--- config.mk ---
export PLATFORM = asap7
export DESIGN_NAME = reg_bank_ctrl_flat
export DESIGN_NICKNAME = d
export VERILOG_FILES = /design/src/rtl/reg_bank_ctrl_if.sv /design/src/rtl/reg_bank_ctrl.sv /design/src/flat_wrapper.sv
export SDC_FILE = /design/constraint.sdc
export NUM_CORES = 1
export LEC_CHECK = 0
export CAP_MARGIN = 20
export CORE_AREA = 2.5 2.5 10.1 10.3
export CORNER = BC
export CTS_CLUSTER_SIZE = 10
export DETAILED_ROUTE_END_ITERATION = 8
export DIE_AREA = 0 0 12.6 12.8
export DONT_BUFFER_PORTS = 1
export GPL_TIMING_DRIVEN = 0
export PLACE_DENSITY = 0.84
export SLEW_MARGIN = 0
export SYNTH_ARGS = -nofsm -noshare
export SYNTH_HDL_FRONTEND = slang
export SYNTH_SLANG_ARGS = --single-unit
--- constraint.sdc ---
# times in ps, capacitances in fF
create_clock -name clk -period 420 [get_ports clk]
set_input_delay 63 -clock clk [delete_from_list [all_inputs] [get_ports clk]]
set_output_delay 63 -clock clk [all_outputs]
set_load 5 [all_outputs]
--- src/rtl/reg_bank_ctrl_if.sv ---
`default_nettype none
// ============================================================================
//  Module   : reg_bank_ctrl_if
//  Purpose  : Command, register-bank and response signals of reg_bank_ctrl.
//  Revision : 1.0  initial release
// ============================================================================
interface reg_bank_ctrl_if #(
    parameter int W = 7,
    parameter int N = 4
);
    logic         cmd_valid;
    logic         cmd_ready;
    logic [1:0]   cmd_op;
    logic [N-1:0] cmd_addr_a;
    logic [N-1:0] cmd_addr_b;
    logic [W-1:0] cmd_data;

    logic         we;
    logic [N-1:0] addr_rd;
    logic [W-1:0] data_out;
    logic [N-1:0] addr_rs1;
    logic [N-1:0] addr_rs2;
    logic [W-1:0] rs1_in;
    logic [W-1:0] rs2_in;

    logic         rsp_valid;
    logic         rsp_ready;
    logic [W-1:0] rsp_rs1;
    logic [W-1:0] rsp_rs2;
    logic         fill_done;
    logic         err;

    modport master (
        input  cmd_valid, cmd_op, cmd_addr_a, cmd_addr_b, cmd_data,
        input  rs1_in, rs2_in, rsp_ready,
        output cmd_ready, we, addr_rd, data_out, addr_rs1, addr_rs2,
        output rsp_valid, rsp_rs1, rsp_rs2, fill_done, err
    );

    modport slave (
        output cmd_valid, cmd_op, cmd_addr_a, cmd_addr_b, cmd_data,
        output rs1_in, rs2_in, rsp_ready,
        input  cmd_ready, we, addr_rd, data_out, addr_rs1, addr_rs2,
        input  rsp_valid, rsp_rs1, rsp_rs2, fill_done, err
    );
endinterface
`default_nettype wire

--- src/rtl/reg_bank_ctrl.sv ---
`default_nettype none
// ============================================================================
//  Module   : reg_bank_ctrl
//  Purpose  : Command sequencer driving a register bank: write, dual read,
//             and LFSR bulk fill, with a valid/ready response port.
//  Revision : 1.0  initial release
// ============================================================================
module reg_bank_ctrl #(
    parameter int           W      = 7,
    parameter int           N      = 4,
    parameter int           RD_LAT = 0,
    parameter logic [W-1:0] SEED   = 'h01,
    parameter logic [W-1:0] TAPS   = 'h60
) (
    input  wire logic      clk,
    input  wire logic      reset,
    reg_bank_ctrl_if.master bus
);

    typedef enum logic [2:0] {
        S_IDLE    = 3'd0,
        S_WRITE   = 3'd1,
        S_READ    = 3'd2,
        S_RD_WAIT = 3'd3,
        S_FILL    = 3'd4
    } state_t;

    localparam logic [1:0]   c_op_write = 2'b00;
    localparam logic [1:0]   c_op_read  = 2'b01;
    localparam logic [1:0]   c_op_fill  = 2'b10;
    localparam logic [N-1:0] c_addr_one = {{(N-1){1'b0}}, 1'b1};
    localparam logic [N-1:0] c_addr_max = {N{1'b1}};

    state_t       r_state,     w_state_nxt;
    logic         r_we,        w_we_nxt;
    logic [N-1:0] r_addr_rd,   w_addr_rd_nxt;
    logic [W-1:0] r_data_out,  w_data_out_nxt;
    logic [N-1:0] r_addr_rs1,  w_addr_rs1_nxt;
    logic [N-1:0] r_addr_rs2,  w_addr_rs2_nxt;
    logic         r_rsp_valid, w_rsp_valid_nxt;
    logic [W-1:0] r_rsp_rs1,   w_rsp_rs1_nxt;
    logic [W-1:0] r_rsp_rs2,   w_rsp_rs2_nxt;
    logic         r_fill_done, w_fill_done_nxt;
    logic         r_err,       w_err_nxt;
    logic [W-1:0] r_lfsr,      w_lfsr_nxt;

    logic         w_cmd_ready;
    logic         w_accept;
    logic         w_rd_wait;
    logic [W-1:0] w_lfsr_step;

    // A registered-output bank needs one extra cycle before the read data is valid
    generate
        if (RD_LAT == 1) begin : g_rd_wait
            assign w_rd_wait = 1'b1;
        end else begin : g_rd_direct
            assign w_rd_wait = 1'b0;
        end
    endgenerate

    assign w_cmd_ready = (r_state == S_IDLE) && !r_rsp_valid;
    assign w_accept    = bus.cmd_valid && w_cmd_ready;
    assign w_lfsr_step = r_lfsr[0] ? ((r_lfsr >> 1) ^ TAPS) : (r_lfsr >> 1);

    always_comb begin
        w_state_nxt     = r_state;
        w_we_nxt        = 1'b0;
        w_addr_rd_nxt   = r_addr_rd;
        w_data_out_nxt  = r_data_out;
        w_addr_rs1_nxt  = r_addr_rs1;
        w_addr_rs2_nxt  = r_addr_rs2;
        w_rsp_valid_nxt = r_rsp_valid && !bus.rsp_ready;
        w_rsp_rs1_nxt   = r_rsp_rs1;
        w_rsp_rs2_nxt   = r_rsp_rs2;
        w_fill_done_nxt = 1'b0;
        w_err_nxt       = 1'b0;
        w_lfsr_nxt      = r_lfsr;

        case (r_state)
            S_IDLE: begin
                if (w_accept) begin
                    case (bus.cmd_op)
                        c_op_write: begin
                            w_we_nxt       = 1'b1;
                            w_addr_rd_nxt  = bus.cmd_addr_a;
                            w_data_out_nxt = bus.cmd_data;
                            w_state_nxt    = S_WRITE;
                        end
                        c_op_read: begin
                            w_addr_rs1_nxt = bus.cmd_addr_a;
                            w_addr_rs2_nxt = bus.cmd_addr_b;
                            w_state_nxt    = S_READ;
                        end
                        c_op_fill: begin
                            w_we_nxt       = 1'b1;
                            w_addr_rd_nxt  = '0;
                            w_data_out_nxt = SEED;
                            w_lfsr_nxt     = SEED;
                            w_state_nxt    = S_FILL;
                        end
                        default: begin
                            w_err_nxt = 1'b1;
                        end
                    endcase
                end
            end
            S_WRITE: begin
                w_state_nxt = S_IDLE;
            end
            S_READ: begin
                if (w_rd_wait) begin
                    w_state_nxt = S_RD_WAIT;
                end else begin
                    w_rsp_valid_nxt = 1'b1;
                    w_rsp_rs1_nxt   = bus.rs1_in;
                    w_rsp_rs2_nxt   = bus.rs2_in;
                    w_state_nxt     = S_IDLE;
                end
            end
            S_RD_WAIT: begin
                w_rsp_valid_nxt = 1'b1;
                w_rsp_rs1_nxt   = bus.rs1_in;
                w_rsp_rs2_nxt   = bus.rs2_in;
                w_state_nxt     = S_IDLE;
            end
            S_FILL: begin
                // r_lfsr always mirrors the value currently on data_out
                w_lfsr_nxt = w_lfsr_step;
                if (r_addr_rd == c_addr_max) begin
                    w_fill_done_nxt = 1'b1;
                    w_state_nxt     = S_IDLE;
                end else begin
                    w_we_nxt       = 1'b1;
                    w_addr_rd_nxt  = r_addr_rd + c_addr_one;
                    w_data_out_nxt = w_lfsr_step;
                end
            end
            default: begin
                w_state_nxt = S_IDLE;
            end
        endcase
    end

    always_ff @(posedge clk or posedge reset) begin
        if (reset) begin
            r_state     <= S_IDLE;
            r_we        <= 1'b0;
            r_addr_rd   <= '0;
            r_data_out  <= '0;
            r_addr_rs1  <= '0;
            r_addr_rs2  <= '0;
            r_rsp_valid <= 1'b0;
            r_rsp_rs1   <= '0;
            r_rsp_rs2   <= '0;
            r_fill_done <= 1'b0;
            r_err       <= 1'b0;
            r_lfsr      <= SEED;
        end else begin
            r_state     <= w_state_nxt;
            r_we        <= w_we_nxt;
            r_addr_rd   <= w_addr_rd_nxt;
            r_data_out  <= w_data_out_nxt;
            r_addr_rs1  <= w_addr_rs1_nxt;
            r_addr_rs2  <= w_addr_rs2_nxt;
            r_rsp_valid <= w_rsp_valid_nxt;
            r_rsp_rs1   <= w_rsp_rs1_nxt;
            r_rsp_rs2   <= w_rsp_rs2_nxt;
            r_fill_done <= w_fill_done_nxt;
            r_err       <= w_err_nxt;
            r_lfsr      <= w_lfsr_nxt;
        end
    end

    assign bus.cmd_ready = w_cmd_ready;
    assign bus.we        = r_we;
    assign bus.addr_rd   = r_addr_rd;
    assign bus.data_out  = r_data_out;
    assign bus.addr_rs1  = r_addr_rs1;
    assign bus.addr_rs2  = r_addr_rs2;
    assign bus.rsp_valid = r_rsp_valid;
    assign bus.rsp_rs1   = r_rsp_rs1;
    assign bus.rsp_rs2   = r_rsp_rs2;
    assign bus.fill_done = r_fill_done;
    assign bus.err       = r_err;

endmodule
`default_nettype wire
--- src/flat_wrapper.sv ---
// flat-port wrapper written by rule: the top's interface ports become plain ports
module reg_bank_ctrl_flat 
#(
    parameter int           W      = 7,
    parameter int           N      = 4,
    parameter int           RD_LAT = 0,
    parameter logic [W-1:0] SEED   = 'h01,
    parameter logic [W-1:0] TAPS   = 'h60
)
  (clk, reset, bus_cmd_valid, bus_cmd_op, bus_cmd_addr_a, bus_cmd_addr_b, bus_cmd_data, bus_rs1_in, bus_rs2_in, bus_rsp_ready, bus_cmd_ready, bus_we, bus_addr_rd, bus_data_out, bus_addr_rs1, bus_addr_rs2, bus_rsp_valid, bus_rsp_rs1, bus_rsp_rs2, bus_fill_done, bus_err);
  reg_bank_ctrl_if #(.W(W), .N(N)) bus_i ();
  input  wire logic clk;
  input  wire logic reset;
  input wire logic [$bits(bus_i.cmd_valid)-1:0] bus_cmd_valid;
  input wire logic [$bits(bus_i.cmd_op)-1:0] bus_cmd_op;
  input wire logic [$bits(bus_i.cmd_addr_a)-1:0] bus_cmd_addr_a;
  input wire logic [$bits(bus_i.cmd_addr_b)-1:0] bus_cmd_addr_b;
  input wire logic [$bits(bus_i.cmd_data)-1:0] bus_cmd_data;
  input wire logic [$bits(bus_i.rs1_in)-1:0] bus_rs1_in;
  input wire logic [$bits(bus_i.rs2_in)-1:0] bus_rs2_in;
  input wire logic [$bits(bus_i.rsp_ready)-1:0] bus_rsp_ready;
  output wire logic [$bits(bus_i.cmd_ready)-1:0] bus_cmd_ready;
  output wire logic [$bits(bus_i.we)-1:0] bus_we;
  output wire logic [$bits(bus_i.addr_rd)-1:0] bus_addr_rd;
  output wire logic [$bits(bus_i.data_out)-1:0] bus_data_out;
  output wire logic [$bits(bus_i.addr_rs1)-1:0] bus_addr_rs1;
  output wire logic [$bits(bus_i.addr_rs2)-1:0] bus_addr_rs2;
  output wire logic [$bits(bus_i.rsp_valid)-1:0] bus_rsp_valid;
  output wire logic [$bits(bus_i.rsp_rs1)-1:0] bus_rsp_rs1;
  output wire logic [$bits(bus_i.rsp_rs2)-1:0] bus_rsp_rs2;
  output wire logic [$bits(bus_i.fill_done)-1:0] bus_fill_done;
  output wire logic [$bits(bus_i.err)-1:0] bus_err;
  assign bus_i.cmd_valid = bus_cmd_valid;
  assign bus_i.cmd_op = bus_cmd_op;
  assign bus_i.cmd_addr_a = bus_cmd_addr_a;
  assign bus_i.cmd_addr_b = bus_cmd_addr_b;
  assign bus_i.cmd_data = bus_cmd_data;
  assign bus_i.rs1_in = bus_rs1_in;
  assign bus_i.rs2_in = bus_rs2_in;
  assign bus_i.rsp_ready = bus_rsp_ready;
  assign bus_cmd_ready = bus_i.cmd_ready;
  assign bus_we = bus_i.we;
  assign bus_addr_rd = bus_i.addr_rd;
  assign bus_data_out = bus_i.data_out;
  assign bus_addr_rs1 = bus_i.addr_rs1;
  assign bus_addr_rs2 = bus_i.addr_rs2;
  assign bus_rsp_valid = bus_i.rsp_valid;
  assign bus_rsp_rs1 = bus_i.rsp_rs1;
  assign bus_rsp_rs2 = bus_i.rsp_rs2;
  assign bus_fill_done = bus_i.fill_done;
  assign bus_err = bus_i.err;
  reg_bank_ctrl #(.W(W), .N(N), .RD_LAT(RD_LAT), .SEED(SEED), .TAPS(TAPS)) u_core (.clk(clk), .reset(reset), .bus(bus_i));
endmodule
-- After elaboration in Yosys (flattened, before gate mapping)
Cells that the tools add are included.
- $add $sub $neg: 1
- equality and inequality tests: 12
- muxes and demuxes: 26
- bitwise logic cells: 1
- reduce and logical (&&, ||, !) cells: 15
- operator list (kind ; number):
    one-hot mux 7 bit (2 select lines) ; 3
    2-to-1 mux 7 bit ; 5
    one-hot mux 4 bit (2 select lines) ; 2
    2-to-1 mux 1 bit ; 9
    one-hot mux 3 bit (3 select lines) ; 1
    AND reduction 3 bit ; 3
    2-to-1 mux 4 bit ; 2
    equality test 3 x 2 -> 1 bit (second input constant) ; 2
    2-to-1 mux 3 bit ; 2
    one-hot mux 3 bit (2 select lines) ; 1
    adder 4 x 1 -> 4 bit (second input constant) ; 1
    equality test 4 bit (second input constant) ; 1
    != test 2 x 1 -> 1 bit (second input constant) ; 2
    != test 2 bit (second input constant) ; 2
    != test 4 bit (second input constant) ; 1
    AND reduction 4 bit ; 1
    OR reduction 2 bit ; 2
    equality test 3 bit (second input constant) ; 1
    logical AND 1 bit ; 3
    zero test 3 bit ; 1
    != test 3 bit (second input constant) ; 1
    OR reduction 3 bit ; 1
    equality test 2 x 1 -> 1 bit (second input constant) ; 1
    equality test 2 bit (second input constant) ; 1
    other kinds (5) ; 6
- register bits after elaboration: 47
- bits of input ports: 35
- output and inout bits: 38
- logic and storage cells: 67

-- Logic depth before layout (Yosys ltp)
Gate-level depths: netlist of the first run.
- depth after elaboration: 5
- mapped depth: 6
- depth with buffers taken out: 4

-- Worst setup path before layout of the first run
Ideal clock, no wire load.
- path kind: reg2reg
- start point: reg u_core.r_addr_rd[0], in the netlist u_core.bus.addr_rd[0]
- end point: reg u_core.r_data_out[6], in the netlist u_core.bus.data_out[6]
- setup time: 14.6 ps
- arrival: 162.5 ps
- required time: 405.4 ps
- path slack: 242.9 ps
- stages on the path, launching flop included: 6
- buffers on the path: 1
- clock period less this slack: 177.1 ps
- cells stage by stage: DFFASRHQNx1 > OR4x2 > NAND3x1 > AND2x2 > BUFx6f > OA21x2
- cells in the longest elaborated chain, start to end: 3
- ends and longest elaborated chain (element ; RTL line ; source):
    start, declared ; reg_bank_ctrl.sv:36 ; logic [N-1:0] r_addr_rd, w_addr_rd_nxt;
    start signal, assigned ; reg_bank_ctrl.sv:161 ; r_addr_rd <= w_addr_rd_nxt;
    equality test 4 bit ; reg_bank_ctrl.sv:129 ; if (r_addr_rd == c_addr_max) begin
    != test 2 bit (no line) ; - ;
    AND reduction 4 bit (no line) ; - ;
    end signal, assigned ; reg_bank_ctrl.sv:162 ; r_data_out <= w_data_out_nxt;
    end, declared ; reg_bank_ctrl.sv:37 ; logic [W-1:0] r_data_out, w_data_out_nxt;
Every way passes these cells.
A chain may end at the register's enable or synchronous reset.

-- Final worst setup path of the first run
- start point: reg u_core.r_rsp_valid, in the netlist u_core.bus.rsp_valid
- end point: out bus_cmd_ready
- cells in the longest elaborated chain, start to end: 2
- ends and longest elaborated chain (element ; RTL line ; source):
    start, declared ; reg_bank_ctrl.sv:40 ; logic r_rsp_valid, w_rsp_valid_nxt;
    start signal, assigned ; reg_bank_ctrl.sv:165 ; r_rsp_valid <= w_rsp_valid_nxt;
    zero test 1 bit ; reg_bank_ctrl.sv:61 ; assign w_cmd_ready = (r_state == S_IDLE) && !r_rsp_valid;
    logical AND 1 bit ; reg_bank_ctrl.sv:61 ;
    end, declared ; flat_wrapper.sv:22 ; output wire logic [$bits(bus_i.cmd_ready)-1:0] bus_cmd_ready;
Every way passes these cells.

==> results of run 1 <==
## where the power goes
group | switching (uW) | internal [uW] | leakage (uW)
Combinational | 281 | 162 | 0.0101
Clock | 54.2 | 39.3 | 0.000587
Sequential | 46.6 | 276 | 0.00549
## placed cells by master (no fill, tap or decap), types with 2 or more instances in the layout
master / count
NOR2x1: 2
BUFx8: 2
TIEHIx1: 47
OR2x2: 9
OAI22x1: 6
INVx1: 47
AND4x1: 2
AOI21x1: 3
OR3x2: 2
AO21x1: 22
NAND3x1: 2
AND2x2: 2
AO22x1: 2
AND3x1: 2
OAI21x1: 4
BUFx6f: 4
BUFx2: 9
DFFASRHQNx1: 47
AOI22x1: 6
OA21x2: 25
AO32x1: 3
INVx2: 2
OR3x1: 3
NAND2x1: 8
## logic make-up after synthesis
family | share of synthesized area (%)
AOI/OAI and AO/OA | 24.70
buffers and inverters | 9.180
DFF | 54.19
and+or+nand+nor | 11.31
xor gates and xnor gates | 0.4878
other | 0.1330
## per-stage QoR
step	cell area (um^2)	hold WS, ps
after floorplan	34.89	37.16
after global routing	37.70	8.921
after global placement	36.52	38.13
after CTS	37.70	11.47
final	37.70	12.33
after detailed placement	36.90	38.59
## layout make-up
cell class	count	share of cell area (%)
plain buffers	8	2.243
clock buffers	7	1.895
clock inverters	1	0.2320
inverters	49	5.762
multi-input cells	112	31.83
flip-flops and latches	47	47.25
well taps	56	4.331
tie cells	47	5.452
repair buffers	2	1.005
## state kept, by name, summed over array words and instances (netlist names)
register and cells:
u_core.bus.data_out 7, u_core.bus.rsp_valid 1, u_core.bus.fill_done 1, u_core.bus.addr_rd 4, u_core.bus.rsp_rs1 7, u_core.bus.addr_rs1 4, u_core.r_lfsr 7, u_core.r_state 3
u_core.bus.addr_rs2 4, u_core.bus.rsp_rs2 7, u_core.bus.err 1, u_core.bus.we 1
## worst paths after layout
kind,to,slack (ps),cells after the start
min in group asynchronous,u_core.bus.rsp_rs1[3]$_DFFE_PP0P_,28,1
min reg2reg,u_core.bus.data_out[1]$_DFFE_PP0P_,38,1
max in group asynchronous,u_core.r_lfsr[0]$_DFFE_PP1P_,297,3
min,u_core.bus.rsp_valid$_DFF_PP0_,12,1
max reg2reg,u_core.bus.data_out[6]$_DFFE_PP0P_,225,5
max,bus_cmd_ready,214,1
## routing by layer
layer | track usage (%) | up-vias
M7 | 0 | -
M1 | - | 775
M2 | 9.768 | 1174
M6 | 0 | 0
M4 | 4.113 | 52
M5 | 3.531 | 0
M3 | 9.780 | 166
==> out/summary.txt, run 1 <==
status: finished, final reports clean
M2 wire length: 218 um
Yosys top cell by area: DFFASRHQNx1
yosys warns: 1
Setup-failing EPs final: 0
CP max FO: 5
die area: 161.3 um^2
register area share after synthesis: 54.19%
final wirelength: 723 um
GRT Total Usage: 5.463%
Post-Layout Cell Count: 329
H-tree lvl count: 2
Reg clk slew, reported paths: 31 ps
Clock Tree Buf Depth: 2
largest net degree at the start of global routing: 19
port bufs: 0
area grow syn2layout: 14.68%
Distinct cells, synth: 33
max-slew violation count: 0
crit path buf inv count: 0
unrepaired setup endpoints after global routing: false
Avg Inst Size Synth: 0.1515 um^2
routability cong.: 0.5311
grt total ovfl: 0
worst-skew pair later-pin latency: 41 ps
# fillers: 313
Multi-input gate area: 12.00 um^2
share of cells above drive strength 1: 23.81%
TritonCTS clock tree: done
register area: 17.82 um^2
Initial DRC Count: 69
CP max-delay cell: DFFASRHQNx1
post-synthesis cell count: 217
maxcap violations: 0
Routed wire per std cell: 2.198 um
Cell Area, Synth: 32.88 um^2
# DRC: 0
Via Count: 2167
HP Class: input pin to flip-flop
std cell rows: 28
Setup crit start: u_core.bus.rsp_valid$_DFF_PP0_
final core occ: 65.97%
CP Capture Type: output pin
Critical Path RT: 357 ps
P_leak: 0.01622 uW
crit-path cells: AND4x2
most common library cells after synthesis: DFFASRHQNx1 (47), INVx1 (47), OA21x2 (25)
slew margin rel.: 68.32%
FMAX: 4847 MHz
Least-Margin Pin Slew: 101.4 ps
clk sink count: 47
Fin Clk Skew: 4.157 ps
Clock Tree Root: BUFx2
pwr dens: 22780 nW/um^2
Synth Register Bits: 47
Core ar.: 57.15 um^2
Tot Pwr: 858.8 uW
area share of the largest cell type after synthesis: 54.19%
DR WL M3: 313 um
final hold violations: 0
first-pass GRT wire length: 1123 um
vias in the first global route: 2012
critical path's largest stage delay: 59 ps
# placed instances: 321
die height: 12.80 um
Hold Crit Start: bus_rsp_ready
Post-CTS Setup Inserts: 0
final setup margin: 213.7 ps
routed wl M4: 111 um
pre-CTS setup slack: 232.5 ps
critical path type: flip-flop to output pin
Sum Neg Setup Slack: 0 ps
Area contributors post-synth: DFFASRHQNx1 (54%), OA21x2 (7.8%), INVx1 (6.3%), AO21x1 (5.9%), AOI22x1 (2.7%)
Async SR Flop Fraction: 100.0%
Max Used Layer: M5
DR pass1 iterations: 3
Starting Density: 57.53%
drt via density: 6.587
fin crit period: 206.3 ps
final worst path period share: 49.12%
startpoint types: flip-flop
width of the chip: 12.60 um
n_diodes: 0
Top delay family on crit path: flip-flops
post-detail-place hpwl: 599 um
peak supply drop: 4.146 mV
reg2reg start: u_core.bus.addr_rd[0]$_DFFE_PP0P_
Post-DRT Antenna Nets: 0
CTS resizes: 0
top_reg_cell synth: DFFASRHQNx1
I/O pins: 73
CP arrival: 143 ps
Nets: 307
hold_buf cts: 0
CTS Buf Count: 5
(Power assumes the default switching activity.)
==> run 2, diff against run 1 <==
- CORE_AREA: 2.5 2.5 10.1 10.3 -> 2.5 2.5 10.3 10.5
- DIE_AREA: 0 0 12.6 12.8 -> 0 0 12.8 13
- PLACE_DENSITY: 0.84 -> 0.83
- clock period: 420 -> 165 ps (I/O delays scaled with it)
==> run 2 against run 1 <==
  * The run now ends with negative hold slack, negative setup slack unresolved
  * Routed wire length increased by 16%
  * Power increased to 2.9 times the previous value
  * Sequential share of layout area decreased by 7.7 points
  * Worst hold slack got worse by 13 ps
==> out/summary.txt, run 2 (synthesized netlist as in run 1, its figures left out) <==
Fin Clk Skew: 4.245 ps (+0.08730 ps)
final wirelength: 842 um (+16%)
GRT M2 Usage: 11.18% (+1.4 points)
Nets: 386 (+26%)
largest net degree at the start of global routing: 18 (-1)
Worst R2R End: u_core.bus.data_out[0]$_DFFE_PP0P_
GRT Total Usage: 5.821% (+0.36 points)
reg2reg start: u_core.r_state[1]$_DFFE_PP0P_
Core ar.: 58.38 um^2 (+2.1%)
R2R cell count: 6 (+1)
n_diodes: 0 (unchanged)
CP most frequent cell: BUFx6f
critical path's largest stage delay: 46 ps (-13 ps)
first-pass GRT wire length: 1240 um (+10%)
worst hold margin: -0.2941 ps (-12.63 ps)
startpoint types: flip-flop
vias in the first global route: 2351 (+17%)
slew margin rel.: 68.93% (+0.62 points)
commonest cells after routing, fill and taps aside: BUFx2 (61), DFFASRHQNx1 (47), TIEHIx1 (47)
die height: 13 um (+1.6%)
grt peak-use layer: M3
area grow syn2layout: 36.85%
worst-skew pair later-pin latency: 41 ps (about the same)
crit-path cells: BUFx6f, AND4x2, AND3x4, BUFx6f, AO21x1, AO32x1
final worst path period share: 108.4%
CP arrival: 208 ps (+64 ps)
commonest non-fill, non-tap cell in the layout: BUFx2
Post-DRT Antenna Nets: 0 (unchanged)
worst setup path endpoint: u_core.bus.data_out[0]$_DFFE_PP0P_
failing checks: negative hold slack, negative setup slack
Initial DRC Count: 43 (-38%)
GR Layer Usage M4: 3.432% (-0.68 points)
flop-to-flop setup slack: -14 ps (-239 ps)
CP max-delay cell: DFFASRHQNx1
final core occ: 77.07% (+11 points)
I/O pins: 73 (unchanged)
Clock Tree Root: BUFx2
Least-Margin Pin Slew: 99.41 ps (-1.970 ps)
routability cong.: 0.5269 (-0.79%)
Starting Density: 56.32% (-1.2 points)
Critical Path RT: 194 ps (-163 ps)
critical path type: flip-flop to flip-flop
max-slew violation count: 0 (unchanged)
final hold violations: 2 (+2)
port bufs: 0 (unchanged)
CP max FO: 5 (unchanged)
share of cells above drive strength 1: 42.61% (+19 points)
Clock Tree Buf Depth: 2 (unchanged)
M3 global-route usage: 11.55% (+1.8 points)
grt total ovfl: 0 (unchanged)
P_leak: 0.02263 uW (+40%)
unrepaired setup endpoints after global routing: true
Setup crit start: u_core.r_state[1]$_DFFE_PP0P_
# DRC: 0 (unchanged)
TritonCTS clock tree: done
clk sink count: 47 (unchanged)
H-tree lvl count: 2 (unchanged)
drt via density: 6.203 (-5.8%)
maxcap violations: 0 (unchanged)
FMAX: 5593 MHz
final setup margin: -13.81 ps (-227.5 ps)
std cell rows: 28 (unchanged)
die area: 166.4 um^2 (+3.2%)
status: finished with violations
Routed wire per std cell: 2.064 um (-6.1%)
Reg clk slew, reported paths: 31 ps (about the same)
pwr dens: 55420 nW/um^2 (+140%)
Setup-failing EPs final: 13 (+13)
peak supply drop: 12.87 mV (+210%)
width of the chip: 12.80 um (+1.6%)
post-detail-place hpwl: 592.3 um (-1.1%)
Via Count: 2531 (+17%)
Sum Neg Setup Slack: -82.54 ps (-82.54 ps)
CTS Buf Count: 5 (unchanged)
fin crit period: 178.8 ps
CP Capture Type: flip-flop
DR pass1 iterations: 3 (unchanged)
HP Class: input pin to async pin
[run 2: worst max-delay path: cells and delay by family, from the launching register on]
family	cells	cell delay (ps)
AND/OR/NAND/NOR	2	61
buffers and inverters	2	30
flip-flops	1	46
AO/OA/AOI/OAI	2	28
[run 2: layout make-up]
type / count / area (um^2)
Inverter: 49 / 2.304
Tap cell: 56 / 1.633
Multi-Input combinational cell: 113 / 12.57
Fill cell: 269 / 13.38
Clock buffer: 8 / 1.064
Buffer: 8 / 0.9769
Tie cell: 47 / 2.056
Sequential cell: 47 / 17.82
Timing Repair Buffer: 80 / 6.576
[run 2: how the worst min path moves through the flow]
stage	depth (start not counted)	slack [ps]	end
2_1_floorplan	1	20	u_core.bus.rsp_valid$_DFF_PP0_
3_3_place_gp	1	21	u_core.bus.rsp_valid$_DFF_PP0_
3_5_place_dp	1	21	u_core.bus.rsp_valid$_DFF_PP0_
4_1_cts	2	0.4	u_core.bus.rsp_rs2[3]$_DFFE_PP0P_
5_1_grt	3	0.3	u_core.r_state[1]$_DFFE_PP0P_
6_report	2	-0.3	u_core.bus.rsp_rs2[4]$_DFFE_PP0P_
[run 2: stage by stage]
stage               setup WS, ps  hold WS, ps  cells  cell area (um^2)  total power (uW)
global placement          -15.22        20.77    319             36.52              1955
detailed placement        -17.52        20.86    321             36.96              1972
floorplan                 -7.528        20.41    263             34.89              1860
global route              -17.07       0.2896    408             44.99              2572
finish                    -13.81      -0.2941    408             44.99              2494
CTS                       -14.06       0.3721    393             43.29              2385
[run 2: power breakdown]
group	switching [uW]	internal [uW]
clock network	136	165
logic	801	579
registers	108	705
total	1040	1450
[run 2: repair_timing]
action,in CTS,in global routing
resized for setup,9,15
hold buffers,55,0
gates cloned,1,2
hold endpoints to repair,52,0
setup endpoints to repair,24,35
pin swaps,1,9
setup buffers,8,13
[run 2: layer usage]
| layer | routed length [um] | share of wire [%] |
|---|---|---|
| M2 | 248 | 29 |
| M3 | 405 | 48 |
| M4 | 138 | 16 |
| M5 | 49 | 5.8 |
| M6 | 0 | 0 |
| M7 | 0 | 0 |
==> run 3, diff against run 2 <==
- PLACE_DENSITY: 0.83 -> 0.87
- clock period: 165 -> 143 ps (I/O delays scaled with it)
==> run 3 against run 2 <==
  * The flow finishes with violations (negative setup slack)
  * Routed wire length is 12% higher
  * Power increased by 20%
  * Global-route usage rose by 0.36 points
  * First-iteration DRC count grew 81%
  * Cell count up 4.2%
  * Register-to-register slack got worse by 21 ps
  * Sequential share of layout area down 1.8 points
  * Flip-flop and latch count unchanged
  * Clock power grew 16%
  * Core utilization up 3.7 points
  * Setup slack got worse by 21 ps
  * Critical path type unchanged
  * Critical endpoint unchanged
  * Largest power group unchanged
  * Highest routed layer unchanged
==> out/summary.txt, run 3 (synthesized netlist as in run 1, its figures left out) <==
drt via density: 6.506 (+4.9%)
# DRC: 0 (unchanged)
post-detail-place hpwl: 583.8 um (-1.4%)
first-pass GRT wire length: 1322 um (+6.6%)
final setup margin: -34.80 ps (-20.99 ps)
area grow syn2layout: 43.37%
status: finished with violations
# placed instances: 319 (-0.62%)
CP Capture Type: flip-flop
Routed wire per std cell: 2.209 um (+7.1%)
Sum Neg Setup Slack: -973.6 ps (-891.0 ps)
Least-Margin Pin Slew: 148.7 ps (+49.30 ps)
die height: 13 um (unchanged)
CP arrival: 206 ps (-2 ps)
share of cells above drive strength 1: 47.97% (+5.4 points)
register area: 17.82 um^2 (unchanged)
GRT Total Usage: 6.184% (+0.36 points)
startpoint types: flip-flop
Nets: 403 (+4.4%)
grt total ovfl: 0 (unchanged)
Post-Layout Cell Count: 425 (+4.2%)
commonest non-fill, non-tap cell in the layout: BUFx2
FMAX: 5624 MHz (+0.57%)
HP Class: input pin to flip-flop
Multi-input gate area: 13.15 um^2 (+4.6%)
commonest cells after routing, fill and taps aside: BUFx2 (65), DFFASRHQNx1 (47), TIEHIx1 (47)
Clock Tree Root: BUFx2
fin crit period: 177.8 ps (-1.008 ps)
H-tree lvl count: 2 (unchanged)
worst-skew pair later-pin latency: 41 ps (about the same)
pwr dens: 63340 nW/um^2 (+14%)
TritonCTS clock tree: done
Reg clk slew, reported paths: 31 ps (about the same)
Core ar.: 58.38 um^2 (unchanged)
CTS Buf Count: 5 (unchanged)
failing checks: negative setup slack
final hold violations: 0 (-2)
slew margin rel.: 53.53% (-15 points)
Critical Path RT: 171 ps (-23 ps)
P_leak: 0.02537 uW (+12%)
vias in the first global route: 2429 (+3.3%)
width of the chip: 12.80 um (unchanged)
# fillers: 206 (-23%)
CP max FO: 5 (unchanged)
critical path type: flip-flop to flip-flop
peak supply drop: 14.07 mV (+9.3%)
final worst path period share: 124.3% (+16 points)
I/O pins: 73 (unchanged)
Via Count: 2765 (+9.2%)
largest net degree at the start of global routing: 48 (+30)
Clock Tree Buf Depth: 2 (unchanged)
final wirelength: 939 um (+12%)
n_diodes: 0 (unchanged)
pre-CTS setup slack: -40.02 ps (-22.51 ps)
Fin Clk Skew: 3.917 ps (-0.3278 ps)
DR pass1 iterations: 3 (unchanged)
unrepaired setup endpoints after global routing: true
clk sink count: 47 (unchanged)
port bufs: 0 (unchanged)
Setup-failing EPs final: 49 (+36)
maxcap violations: 0 (unchanged)
max-slew violation count: 0 (unchanged)
Initial DRC Count: 78 (+81%)
routability cong.: 0.5136 (-2.5%)
die area: 166.4 um^2 (unchanged)
Post-DRT Antenna Nets: 0 (unchanged)
std cell rows: 28 (unchanged)
Starting Density: 56.32% (unchanged)
-- run 3: cell types whose count changed in the layout (fill, tap and decap cells not counted), moves of 3 or more --
cell and delta:
BUFx3 +5, BUFx2 +4, INVx1 -5, BUFx4f +3, INVx4 +3, BUFx6f +5
-- run 3: stage by stage --
step                util (%)  cell area, um^2  total power [uW]  hold WS [ps]
finish                 80.74            47.14              2985         2.074
detailed placement     62.86            36.70              2284         17.53
global placement       62.86            36.70              2263         17.42
CTS                    76.70            44.78              2827         1.418
floorplan                  -            35.06              2154         17.11
global route           80.74            47.14              3070      -0.09021
-- run 3: cell type report --
class	count	share of cell area, %
sequential	47	37.80
multi-input combinational	115	27.90
timing repair buffer	96	16.76
inverter	49	5.289
tie	47	4.361
tap	56	3.464
clock buffer	8	2.258
buffer	7	2.165
-- run 3: worst paths after layout --
check	start	to	slack, ps	cells after the start
max	u_core.r_state[1]$_DFFE_PP0P_	u_core.bus.data_out[0]$_DFFE_PP0P_	-35	6
max in group asynchronous	reset	u_core.r_lfsr[0]$_DFFE_PP1P_	72	2
min	bus_cmd_addr_b[1]	u_core.bus.addr_rs2[1]$_DFFE_PP0P_	2	3
min reg2reg	u_core.bus.data_out[4]$_DFFE_PP0P_	u_core.bus.data_out[4]$_DFFE_PP0P_	38	1
max reg2reg	u_core.r_state[1]$_DFFE_PP0P_	u_core.bus.data_out[0]$_DFFE_PP0P_	-35	6
min in group asynchronous	reset	u_core.bus.rsp_rs1[1]$_DFFE_PP0P_	12	2
-- run 3: critical path, cell delays in order (launching register included) --
cell,delay [ps]
DFFASRHQNx1,47
BUFx6f,14
AND4x2,36
AND3x4,24
BUFx6f,14
AO21x1,11
AO32x1,17
-- run 3: timing repair --
item                                   4_1_cts  5_1_grt
cloned                                       2        4
setup endpoints to repair                   45       50
resized for setup                           35       16
setup buffers                               20       14
pin swaps                                    6        8
endpoints found under the hold margin       52        0
hold buffers                                59        0
-- run 3: where the power goes --
group	switching, uW	internal [uW]	leakage (uW)
clock network	158	190	0.000902
registers	126	815	0.00549
logic	976	721	0.0190
-- run 3: routing by layer --
metal  vias to the layer above  wire (um)  GRT usage, %
M1                         969          -             -
M2                        1469        260         11.64
M3                         282        482         13.00
M5                           0         48         2.046
M6                           0          0             0
M7                           -          0             0
M4                          45        148         3.384
